**src/rtl/char_console_writer_pkg.sv**
```systemverilog
// Shared definitions for the character console writer: screen geometry,
// ASCII control codes, FSM states and cursor commands.
package char_console_writer_pkg;

   localparam int COLS       = 64;
   localparam int ROWS       = 16;
   localparam int COL_W      = 6;
   localparam int ROW_W      = 4;
   localparam int CELL_W     = ROW_W + COL_W;
   localparam int CLR_W      = CELL_W + 1;
   localparam int RAM_ADDR_W = 14;

   localparam logic [7:0] ASCII_BS    = 8'h08;
   localparam logic [7:0] ASCII_LF    = 8'h0A;
   localparam logic [7:0] ASCII_FF    = 8'h0C;
   localparam logic [7:0] ASCII_CR    = 8'h0D;
   localparam logic [7:0] BLANK       = 8'h20;
   localparam logic [7:0] PRINTABLE_LO = 8'h20;
   localparam logic [7:0] PRINTABLE_HI = 8'h7E;

   typedef enum logic [1:0] {
      ST_IDLE,
      ST_CLR_ROW,
      ST_CLR_ALL
   } state_t;

   typedef enum logic [2:0] {
      CUR_HOLD,
      CUR_ADVANCE,
      CUR_NEWLINE,
      CUR_RETURN,
      CUR_BACK,
      CUR_HOME
   } cur_cmd_t;

   function automatic logic is_printable(input logic [7:0] c);
      return (c >= PRINTABLE_LO) && (c <= PRINTABLE_HI);
   endfunction

endpackage

```
**src/rtl/char_console_writer_if.sv**
```systemverilog
// Byte-stream handshake into the console writer: the producer drives
// char_valid/char_data, the writer answers with char_ready.
interface char_console_writer_if;

   logic       char_valid;
   logic [7:0] char_data;
   logic       char_ready;

   modport master (output char_valid, output char_data, input char_ready);
   modport slave  (input char_valid, input char_data, output char_ready);

endinterface

```
**src/rtl/char_console_writer_cursor.sv**
```systemverilog
// Row/column cursor for the console writer. Handles advance with line wrap,
// newline, carriage return, backspace and home, and exposes flat cell addresses.
module char_cursor
   import char_console_writer_pkg::*;
(
   input  logic              clk,
   input  logic              rst_n,
   input  cur_cmd_t          cmd,
   output logic [ROW_W-1:0]  row,
   output logic [COL_W-1:0]  col,
   output logic [CELL_W-1:0] cell_addr,
   output logic [CELL_W-1:0] back_addr,
   output logic              at_last_col,
   output logic              at_first_col
);

   assign at_last_col  = (col == COL_W'(COLS - 1));
   assign at_first_col = (col == '0);
   assign cell_addr    = {row, col};
   assign back_addr    = {row, col - COL_W'(1)};

   // ROWS is a power of two, so the row counter wraps to 0 on its own.
   always_ff @(posedge clk) begin
      if (!rst_n) begin
         row <= '0;
         col <= '0;
      end else begin
         unique case (cmd)
            CUR_ADVANCE: begin
               if (at_last_col) begin
                  col <= '0;
                  row <= row + ROW_W'(1);
               end else begin
                  col <= col + COL_W'(1);
               end
            end
            CUR_NEWLINE: begin
               col <= '0;
               row <= row + ROW_W'(1);
            end
            CUR_RETURN: col <= '0;
            CUR_BACK: begin
               if (!at_first_col) col <= col - COL_W'(1);
            end
            CUR_HOME: begin
               row <= '0;
               col <= '0;
            end
            default: ;
         endcase
      end
   end

endmodule

```
**src/rtl/char_console_writer.sv**
```systemverilog
// Terminal-style writer feeding the character RAM write port: decodes the
// byte stream, tracks the cursor and runs row / full-screen blanking sweeps.
module char_console_writer
   import char_console_writer_pkg::*;
#(
   parameter int ADDR_W = RAM_ADDR_W
) (
   input  logic                 clk,
   input  logic                 rst_n,
   char_console_writer_if.slave char_in,
   output logic                 busy,
   output logic                 wea,
   output logic [ADDR_W-1:0]    addra,
   output logic [7:0]           dia,
   output logic [ROW_W-1:0]     cur_row,
   output logic [COL_W-1:0]     cur_col
);

   state_t            state_q, state_d;
   logic [CLR_W-1:0]  clr_ptr_q, clr_ptr_d;
   logic              wea_d;
   logic [ADDR_W-1:0] addra_d;
   logic [7:0]        dia_d;
   cur_cmd_t          cur_cmd;
   logic [CELL_W-1:0] cell_addr, back_addr;
   logic              at_last_col, at_first_col;
   logic              accept;

   assign char_in.char_ready = (state_q == ST_IDLE);
   assign busy               = (state_q == ST_CLR_ALL);
   assign accept             = char_in.char_valid && char_in.char_ready;

   char_cursor u_cursor (
      .clk          (clk),
      .rst_n        (rst_n),
      .cmd          (cur_cmd),
      .row          (cur_row),
      .col          (cur_col),
      .cell_addr    (cell_addr),
      .back_addr    (back_addr),
      .at_last_col  (at_last_col),
      .at_first_col (at_first_col)
   );

   // The clear pointer counts one past the last cell so the final blank write
   // is still visible while the state reads as a clear state.
   always_comb begin
      state_d   = state_q;
      clr_ptr_d = clr_ptr_q;
      wea_d     = 1'b0;
      addra_d   = addra;
      dia_d     = dia;
      cur_cmd   = CUR_HOLD;

      unique case (state_q)
         ST_IDLE: begin
            if (accept) begin
               if (is_printable(char_in.char_data)) begin
                  wea_d   = 1'b1;
                  addra_d = ADDR_W'(cell_addr);
                  dia_d   = char_in.char_data;
                  cur_cmd = CUR_ADVANCE;
                  if (at_last_col) begin
                     state_d   = ST_CLR_ROW;
                     clr_ptr_d = '0;
                  end
               end else begin
                  unique case (char_in.char_data)
                     ASCII_LF: begin
                        cur_cmd   = CUR_NEWLINE;
                        state_d   = ST_CLR_ROW;
                        clr_ptr_d = '0;
                     end
                     ASCII_CR: cur_cmd = CUR_RETURN;
                     ASCII_BS: begin
                        if (!at_first_col) begin
                           cur_cmd = CUR_BACK;
                           wea_d   = 1'b1;
                           addra_d = ADDR_W'(back_addr);
                           dia_d   = BLANK;
                        end
                     end
                     ASCII_FF: begin
                        cur_cmd   = CUR_HOME;
                        state_d   = ST_CLR_ALL;
                        clr_ptr_d = '0;
                     end
                     default: ;
                  endcase
               end
            end
         end
         ST_CLR_ROW: begin
            if (clr_ptr_q == CLR_W'(COLS)) begin
               state_d = ST_IDLE;
            end else begin
               wea_d     = 1'b1;
               addra_d   = ADDR_W'({cur_row, clr_ptr_q[COL_W-1:0]});
               dia_d     = BLANK;
               clr_ptr_d = clr_ptr_q + CLR_W'(1);
            end
         end
         ST_CLR_ALL: begin
            if (clr_ptr_q == CLR_W'(COLS * ROWS)) begin
               state_d = ST_IDLE;
            end else begin
               wea_d     = 1'b1;
               addra_d   = ADDR_W'(clr_ptr_q[CELL_W-1:0]);
               dia_d     = BLANK;
               clr_ptr_d = clr_ptr_q + CLR_W'(1);
            end
         end
         default: state_d = ST_CLR_ALL;
      endcase
   end

   always_ff @(posedge clk) begin
      if (!rst_n) begin
         state_q   <= ST_CLR_ALL;
         clr_ptr_q <= '0;
         wea       <= 1'b0;
         addra     <= '0;
         dia       <= BLANK;
      end else begin
         state_q   <= state_d;
         clr_ptr_q <= clr_ptr_d;
         wea       <= wea_d;
         addra     <= addra_d;
         dia       <= dia_d;
      end
   end

endmodule

```
**src/flat_wrapper.sv**
```systemverilog
// flat-port wrapper written by rule: the top's interface ports become plain ports
module char_console_writer_flat import char_console_writer_pkg::*;
#(
   parameter int ADDR_W = RAM_ADDR_W
)
  (clk, rst_n, busy, wea, addra, dia, cur_row, cur_col, char_in_char_valid, char_in_char_data, char_in_char_ready);
  char_console_writer_if char_in_i ();
  input  logic clk;
  input  logic rst_n;
  output logic busy;
  output logic wea;
  output logic [ADDR_W-1:0] addra;
  output logic [7:0] dia;
  output logic [ROW_W-1:0] cur_row;
  output logic [COL_W-1:0] cur_col;
  input wire logic [$bits(char_in_i.char_valid)-1:0] char_in_char_valid;
  input wire logic [$bits(char_in_i.char_data)-1:0] char_in_char_data;
  output wire logic [$bits(char_in_i.char_ready)-1:0] char_in_char_ready;
  assign char_in_i.char_valid = char_in_char_valid;
  assign char_in_i.char_data = char_in_char_data;
  assign char_in_char_ready = char_in_i.char_ready;
  char_console_writer #(.ADDR_W(ADDR_W)) u_core (.clk(clk), .rst_n(rst_n), .char_in(char_in_i), .busy(busy), .wea(wea), .addra(addra), .dia(dia), .cur_row(cur_row), .cur_col(cur_col));
endmodule
```
**config.mk**
```make
export PLATFORM = ihp-sg13g2
export DESIGN_NAME = char_console_writer_flat
export DESIGN_NICKNAME = d
export VERILOG_FILES = /design/src/rtl/char_console_writer_pkg.sv /design/src/rtl/char_console_writer_if.sv /design/src/rtl/char_console_writer_cursor.sv /design/src/rtl/char_console_writer.sv /design/src/flat_wrapper.sv
export SDC_FILE = /design/constraint.sdc
export NUM_CORES = 1
export LEC_CHECK = 0
export BUFFER_PORTS_ARGS = -buffer_cell sg13g2_buf_2
export CAP_MARGIN = 20
export CORE_MARGIN = 20
export CORE_UTILIZATION = 62
export CTS_CLUSTER_SIZE = 4
export DETAILED_ROUTE_END_ITERATION = 8
export HOLD_SLACK_MARGIN = 0.1
export PLACE_DENSITY = 0.95
export SLEW_MARGIN = 40
export SYNTH_ARGS = -nofsm -noshare
export SYNTH_HDL_FRONTEND = slang
export SYNTH_SLANG_ARGS = --single-unit
```
**constraint.sdc**
```tcl
create_clock -name clk -period 2.1 [get_ports clk]
set_input_delay 0 -clock clk [delete_from_list [all_inputs] [get_ports clk]]
set_output_delay 0 -clock clk [all_outputs]
set_load 0.005 [all_outputs]
```
**ihp-sg13g2_excerpts/config.mk**
```make
# From ihp-sg13g2/config.mk (excerpt)
# The design's config.mk overrides what is set with ?=.
export DONT_USE_CELLS += \
sg13g2_lgcp_1 \
sg13g2_sighold \
sg13g2_slgcp_1 \
sg13g2_dfrbp_2
export IO_PLACER_V ?= Metal2
export IO_PLACER_H ?= Metal3
export CORE_MARGIN ?= 17.5
export PLACE_DENSITY ?= 0.65
export MIN_ROUTING_LAYER    ?= Metal2
export MAX_ROUTING_LAYER    ?= Metal5
```
**ihp-sg13g2_excerpts/tech.lef**
```lef
# From ihp-sg13g2/lef/sg13g2_tech.lef (excerpt)
LAYER Metal1
  TYPE ROUTING ;
  DIRECTION HORIZONTAL ;
  PITCH 0.42 ;
  WIDTH 0.16 ;
END Metal1
LAYER Metal2
  TYPE ROUTING ;
  DIRECTION VERTICAL ;
  PITCH 0.48 ;
  WIDTH 0.20 ;
END Metal2
LAYER Metal3
  TYPE ROUTING ;
  DIRECTION HORIZONTAL ;
  PITCH 0.42 ;
  WIDTH 0.20 ;
END Metal3
LAYER Metal4
  TYPE ROUTING ;
  DIRECTION VERTICAL ;
  PITCH 0.48 ;
  WIDTH 0.20 ;
END Metal4
LAYER Metal5
  TYPE ROUTING ;
  DIRECTION HORIZONTAL ;
  PITCH 0.42 ;
  WIDTH 0.20 ;
END Metal5
# From ihp-sg13g2/lef/sg13g2_stdcell.lef (excerpt)
SITE CoreSite
  CLASS CORE ;
  SIZE 0.48 BY 3.78 ;
END CoreSite
```
**ihp-sg13g2_excerpts/setRC.tcl**
```tcl
# From ihp-sg13g2/setRC.tcl (excerpt)
# kohm/um and pF/um, for estimates until the routed wires are extracted.
set_layer_rc -layer Metal2 -resistance 2.53519E-03 -capacitance 1.69121E-04
set_layer_rc -layer Metal3 -resistance 1.54329E-03 -capacitance 1.82832E-04
set_layer_rc -layer Metal4 -resistance 6.31424E-04 -capacitance 1.66454E-04
set_layer_rc -layer Metal5 -resistance 6.84051E-04 -capacitance 8.57431E-05
set_wire_rc -signal -resistance 2.07259E-03 -capacitance 1.73072E-04
set_wire_rc -clock -resistance 2.48603E-03 -capacitance 1.44812E-04
```
**ihp-sg13g2_excerpts/cells.lib**
```liberty
/* Excerpt of the cell library that the flow read, with its values unchanged. It holds, for a
   selection of cell families, the type with the most instances after synthesis. It also covers part
   of the worst setup path after layout. Delay tables are given for some arcs of that path. Further
   tables are examples, with their first few index points only. Everything else is left out. */
/* ihp-sg13g2/lib/sg13g2_stdcell_typ_1p20V_25C.lib */
library (sg13g2_stdcell_typ_1p20V_25C) {
  delay_model : table_lookup;
  capacitive_load_unit (1,pf);
  leakage_power_unit : "1pW";
  time_unit : "1ns";
  voltage_unit : "1V";
  nom_temperature : 25;
  nom_voltage : 1.2;
  operating_conditions (sg13g2_stdcell_typ_1p20V_25C) {
    process : 1;
    temperature : 25;
    voltage : 1.2;
  }
  power_lut_template (POWER_7x7ds1) {
    variable_1 : input_transition_time;
    variable_2 : total_output_net_capacitance;
  }
  lu_table_template (TIMING_DELAY_7x7ds1) {
    variable_1 : input_net_transition;
    variable_2 : total_output_net_capacitance;
  }
  power_lut_template (passive_POWER_7x1ds1) {
    variable_1 : input_transition_time;
  }
  cell (sg13g2_buf_1) {
    area : 7.2576;
    pin (X) {
      direction : "output";
      function : "A";
      timing () {
        related_pin : "A";
        timing_sense : positive_unate;
        timing_type : combinational;
        cell_fall (TIMING_DELAY_7x7ds1) {
          index_1 ("0.0186, 0.0966, 0.174, 0.3294, 0.6408, 1.263, 2.5074");
          index_2 ("0.001, 0.0234, 0.039, 0.0648, 0.108, 0.18, 0.3");
          values ( \
            "0.0526983, 0.107891, 0.142774, 0.200168, 0.296146, 0.455843, 0.722237", \
            "0.0854813, 0.142136, 0.177085, 0.234525, 0.330515, 0.491617, 0.756459", \
            "0.105421, 0.163464, 0.198522, 0.256115, 0.352066, 0.511884, 0.778005", \
            "0.132725, 0.194589, 0.229552, 0.287209, 0.383192, 0.54323, 0.809102", \
            "0.16867, 0.237272, 0.27227, 0.32979, 0.425438, 0.585066, 0.851331", \
            "0.212305, 0.292907, 0.329177, 0.387075, 0.482603, 0.641712, 0.908017", \
            "0.262584, 0.362418, 0.402889, 0.463657, 0.559591, 0.719389, 0.985341" \
          );
        }
      }
    }
    pin (A) {
      direction : "input";
      capacitance : 0.00226339;
    }
  }
  cell (sg13g2_dfrbpq_1) {
    area : 48.9888;
    cell_leakage_power : 510.516;
    pin (Q) {
      direction : "output";
      function : "IQ";
    }
    pin (CLK) {
      direction : "input";
      capacitance : 0.00276968;
      internal_power () {
        rise_power (passive_POWER_7x1ds1) {
          index_1 ("0.0186, 0.0966");
          values ( \
            "0.0110468, 0.0106605" \
          );
        }
      }
    }
    pin (D) {
      direction : "input";
      capacitance : 0.00141962;
    }
    pin (RESET_B) {
      direction : "input";
      capacitance : 0.00508666;
    }
    ff (IQ,IQN) {
      clear : "RESET_B'";
      clocked_on : "CLK";
      next_state : "D";
    }
  }
  cell (sg13g2_nand2b_1) {
    area : 9.072;
    pin (Y) {
      direction : "output";
      function : "!(!A_N*B)";
      timing () {
        related_pin : "A_N";
        timing_sense : positive_unate;
        timing_type : combinational;
        cell_fall (TIMING_DELAY_7x7ds1) {
          index_1 ("0.0186, 0.0966, 0.174, 0.3294, 0.6408, 1.263, 2.5074");
          index_2 ("0.001, 0.0234, 0.039, 0.0648, 0.108, 0.18, 0.3");
          values ( \
            "0.0626503, 0.158686, 0.222765, 0.32854, 0.505194, 0.799829, 1.29049", \
            "0.0948581, 0.191487, 0.25572, 0.361616, 0.538731, 0.83314, 1.32399", \
            "0.11484, 0.211766, 0.276001, 0.381948, 0.558875, 0.853438, 1.34449", \
            "0.142651, 0.240671, 0.305152, 0.411212, 0.588038, 0.882696, 1.37386", \
            "0.179495, 0.280579, 0.34457, 0.450354, 0.627321, 0.922105, 1.41301", \
            "0.224471, 0.333789, 0.397423, 0.502937, 0.67897, 0.973889, 1.46451", \
            "0.27708, 0.403655, 0.467955, 0.573956, 0.750569, 1.04411, 1.53455" \
          );
        }
      }
    }
    pin (A_N) {
      direction : "input";
      capacitance : 0.00224218;
    }
    pin (B) {
      direction : "input";
      capacitance : 0.00302537;
    }
  }
  cell (sg13g2_nor2_1) {
    area : 7.2576;
    cell_leakage_power : 82.9235;
    pin (Y) {
      direction : "output";
      function : "!(A+B)";
    }
    pin (A) {
      direction : "input";
      capacitance : 0.00304068;
    }
    pin (B) {
      direction : "input";
      capacitance : 0.00291906;
    }
  }
  cell (sg13g2_o21ai_1) {
    area : 9.072;
    cell_leakage_power : 126.64;
    pin (Y) {
      direction : "output";
      function : "!((A1+A2)*B1)";
      internal_power () {
        related_pin : "B1";
        rise_power (POWER_7x7ds1) {
          index_1 ("0.0186, 0.0966");
          index_2 ("0.001, 0.0234, 0.039");
          values ( \
            "0.00172614, 0.00224959, 0.00224182", \
            "0.00156982, 0.00200902, 0.00204874" \
          );
        }
      }
    }
    pin (A1) {
      direction : "input";
      capacitance : 0.00337155;
    }
    pin (A2) {
      direction : "input";
      capacitance : 0.0033406;
    }
    pin (B1) {
      direction : "input";
      capacitance : 0.00320963;
    }
  }
}
```
=== Use of the excerpt's cells after synthesis ===
{| class="wikitable"
|+ Cells by type
! cell type !! count !! total area (um^2)
|-
| dfrbpq_1 || 41 || 2008.5
|-
| o21ai_1 || 32 || 290.3
|-
| nor2_1 || 31 || 225.0
|-
| buf_1 || 19 || 137.9
|-
| nand2b_1 || 13 || 117.9
|-
| types not in the excerpt (29) || 214 || 2164.4
|-
| total || 350 || 4944.0
|}

=== Slew, load and delay along the final worst setup path ===
Loads are pin plus wire capacitance. Wire resistance can move a delay away from a plain table lookup.

* Path type: input-to-reg
* Arrival at the input port: 0.0000 ns

{| class="wikitable"
|+ Arcs
! cell type !! arc !! edge in and out !! wire delay to the input (ns) !! slew at the input (ns) !! fanout !! output load (pF) !! cell delay (ns)
|-
| dlygate4sd3_1 || A->X || fall->fall || 0.0002 || 0.0004 || 1 || 0.0111 || 0.3841
|-
| buf_2 || A->X || fall->fall || 0.0002 || 0.0609 || 3 || 0.0150 || 0.0996
|-
| buf_1 || A->X || fall->fall || 0.0002 || 0.0360 || 8 || 0.0375 || 0.1467
|-
| nand2b_1 || A_N->Y || fall->fall || 0.0004 || 0.1212 || 2 || 0.0078 || 0.1304
|-
| o21ai_1 || A2->Y || fall->rise || 0.0000 || 0.0597 || 3 || 0.0117 || 0.1511
|-
| a22oi_1 || A2->Y || rise->fall || 0.0001 || 0.1544 || 2 || 0.0127 || 0.1518
|-
| o21ai_1 || A1->Y || fall->rise || 0.0003 || 0.1082 || 7 || 0.0278 || 0.2903
|-
| buf_1 || A->X || rise->rise || 0.0004 || 0.2983 || 6 || 0.0245 || 0.1992
|-
| buf_1 || A->X || rise->rise || 0.0002 || 0.1076 || 6 || 0.0236 || 0.1528
|-
| nand3_1 || B->Y || rise->fall || 0.0001 || 0.1027 || 1 || 0.0053 || 0.1084
|-
| o21ai_1 || B1->Y || fall->rise || 0.0000 || 0.0740 || 1 || 0.0033 || 0.0526
|}

* Arrival time: 1.8693 ns
* Data required time: 2.1943 ns
* Setup slack: 0.3250 ns

==> run metrics <==
status finished, final reports clean; pins over their fanout limit 0; largest family of logic cells by synthesized area simple AND/OR/NAND/NOR gates; slowest stage delay, CP 380 ps; crit path cell chain dlygate4sd3_1 > buf_2 > buf_1 > nand2b_1 > o21ai_1 > a22oi_1 > o21ai_1 > buf_1 > buf_1 > nand3_1 > o21ai_1; post-synthesis simple-gate area fraction 31.74%; Syn Area/Cell 14.13 um2; CTS Root Cell buf_4; die area 0.01672 mm2; initial antenna violation count 0; # H-tree levels 3; worst-skew pair later-pin latency 230 ps; I/O Buffers 40; clk_skew 8.324 ps; site row count 22; Hold Buf Count CTS 9; max-slew violations 0; worst slew pin tran 557.5 ps; Worst VDD drop 6.824 mV; DRT iter0 DRCs 335; drc violations 0; Post-CTS Resized 0; Cells on Worst Hold Path 6; reg2reg path depth 10; unrepaired setup endpoints after global routing no; pwr dens 266.5 mW/mm2; first-pass GRT wire length 17,470 um; Post-Route WL 10,870 um; pre-CTS setup slack 428.9 ps; DR vias 2,893; filler instances 303; Clock Tree Buf Depth 2; Mapped Area 0.004944 mm2; Post-DP HPWL 8461 um; XOR/XNOR Fraction of Synth Area 3.523%; Tmin final 1775 ps; Synth Warn # 1; core footprint 0.007385 mm2; Final period util 84.52%; vias in the first global route 2,789; CP Launch Type primary input; static leakage 129.3 nW; Detail Route Antenna Nets 0; CP bufs+invs 5; CTS tree built; Max FO, Critical Path 8; routability cong. 0.5022; post-synthesis cell type count 34; critical path class in2reg; Top Family by Delay on Critical Path buffers and inverters; Starting Density 66.95%; post-CTS setup buffer count 0; CP endpoint kind register; share of cells above drive strength 1 11.62%; Final Hold Viols 0; worst reg2reg setup slack 350 ps; antenna cells 0; setup_tns 0 ps; hold_sp char_in_char_data[7]; Syn Inst Count 350; max cap viols 0; multi-input logic area 0.002587 mm2; synthesis-stage register bit count 41; hold_ws 264.3 ps; clk slew on worst S/H paths 40 ps; register area 0.002009 mm2; Hold Path Class in2reg; Compound-Gate Fraction of Synth Area 16.33%; most frequent cells in the layout dfrbpq_1 (41), tiehi (41), buf_2 (40); I/O pin count 46; register area share after synthesis 40.63%; Nets 462; CTS Buf Count 9; RR Endpoint u_core.dia[3]; routed length per instance 23.84 um; Final Setup Violations 0; crit path DAT 1870 ps; r2r startpoint u_core.state_q[1]; hold worst-path end u_core.addra[0]; CP max stage cell dlygate4sd3_1; mux contribution to synthesized area 0.7340%; final worst slack 325.0 ps; GR Overflow Total 0; Relative slew margins 77.76%; Area Growth Syn to Fin 19.01%; Achievable Freq 563.4 MHz; iteration count of the initial detailed-routing pass 5; Die Y 129.3 um; DR vias/cell 6.344; GRT Overall Usage 9.382%; largest net degree at the start of global routing 9; CTS Sinks 41; Die Width 129.3 um; Data required, critical path 2190 ps; Tap Count 0
## sequential cells by signal, summed over array words and instances, names as in the netlist
register / flops
u_core.u_cursor.row: 4
u_core.state_q: 2
u_core.clr_ptr_q: 11
u_core.dia: 7
u_core.addra: 10
u_core.u_cursor.col: 6
u_core.wea: 1
## Yosys cell counts, drive strengths merged
cell type	n	area share, %
nand2	28	4.1
or2	5	0.92
nor2b	3	0.55
nand2b	13	2.4
nor2	31	4.6
buf	25	4.4
o21ai	32	5.9
nand3	20	3.7
tiehi	1	0.15
nand4	8	1.8
a21oi	26	4.9
nor3	12	2.2
a221oi	11	3.2
xor2	8	2.3
nor4	11	2.9
inv	21	2.3
and4	3	0.88
tielo	1	0.15
xnor2	4	1.2
or3	4	1.0
a22oi	6	1.3
a21o	4	1.0
mux2	2	0.73
and3	6	1.5
dfrbpq	41	41
nand3b	6	1.5
and2	14	2.6
or4	4	1.2
## layer usage
layer	vias up	track usage, %	wire length [um]
Metal4	4	0.1711	709
Metal3	161	14.54	4843
Metal1	1425	-	-
Metal5	-	0	42
Metal2	1303	23.93	5276
## worst max path at each step
stage               slack, ps  depth (start not counted)         endpoint                 start
floorplan                 810                          8  u_core.addra[5]   u_core.clr_ptr_q[8]
global placement          560                         10    u_core.dia[2]     u_core.state_q[1]
detailed placement        430                         10    u_core.dia[4]     u_core.state_q[1]
CTS                       410                         10    u_core.dia[4]     u_core.state_q[1]
global route              220                         10    u_core.dia[4]     u_core.state_q[1]
finish                    330                         11    u_core.dia[3]  char_in_char_data[1]
## kinds of logic after synthesis
logic type | count (synthesis)
buf+inv | 46
simple gates | 168
flops | 41
xor+xnor | 12
other cells | 2
mux | 2
compound gates | 79
## layout make-up
cell class | instances | area share (%)
clock inverter | 7 | 0.6475
timing repair buffer | 71 | 11.38
clock buffer | 9 | 2.220
tie | 46 | 5.674
inverter | 21 | 1.973
multi-input combinational | 261 | 43.97
sequential | 41 | 34.14
## worst register-to-register path, stage by stage, from the launching register on
cell	delay (ps)
dfrbpq_1	230
inv_1	100
nand2_1	110
inv_1	70
nand2_1	160
a21o_1	160
o21ai_1	260
buf_1	200
buf_1	150
nand3_1	110
o21ai_1	50
## stage by stage
stage,area (um2),utilization [%],total power [mW],cells
2_1_floorplan,5264,-,1.173,394
3_3_place_gp,5568,75.41,1.207,431
3_5_place_dp,5568,75.41,1.211,431
4_1_cts,5884,79.68,1.569,456
5_1_grt,5884,79.68,1.620,456
6_report,5884,79.68,1.568,456
## where the power goes
group / switching, mW / internal [mW]
Clock: 0.185 / 0.167
Combinational: 0.0886 / 0.0534
Sequential: 0.0107 / 1.06
(Power assumes the default switching activity.)
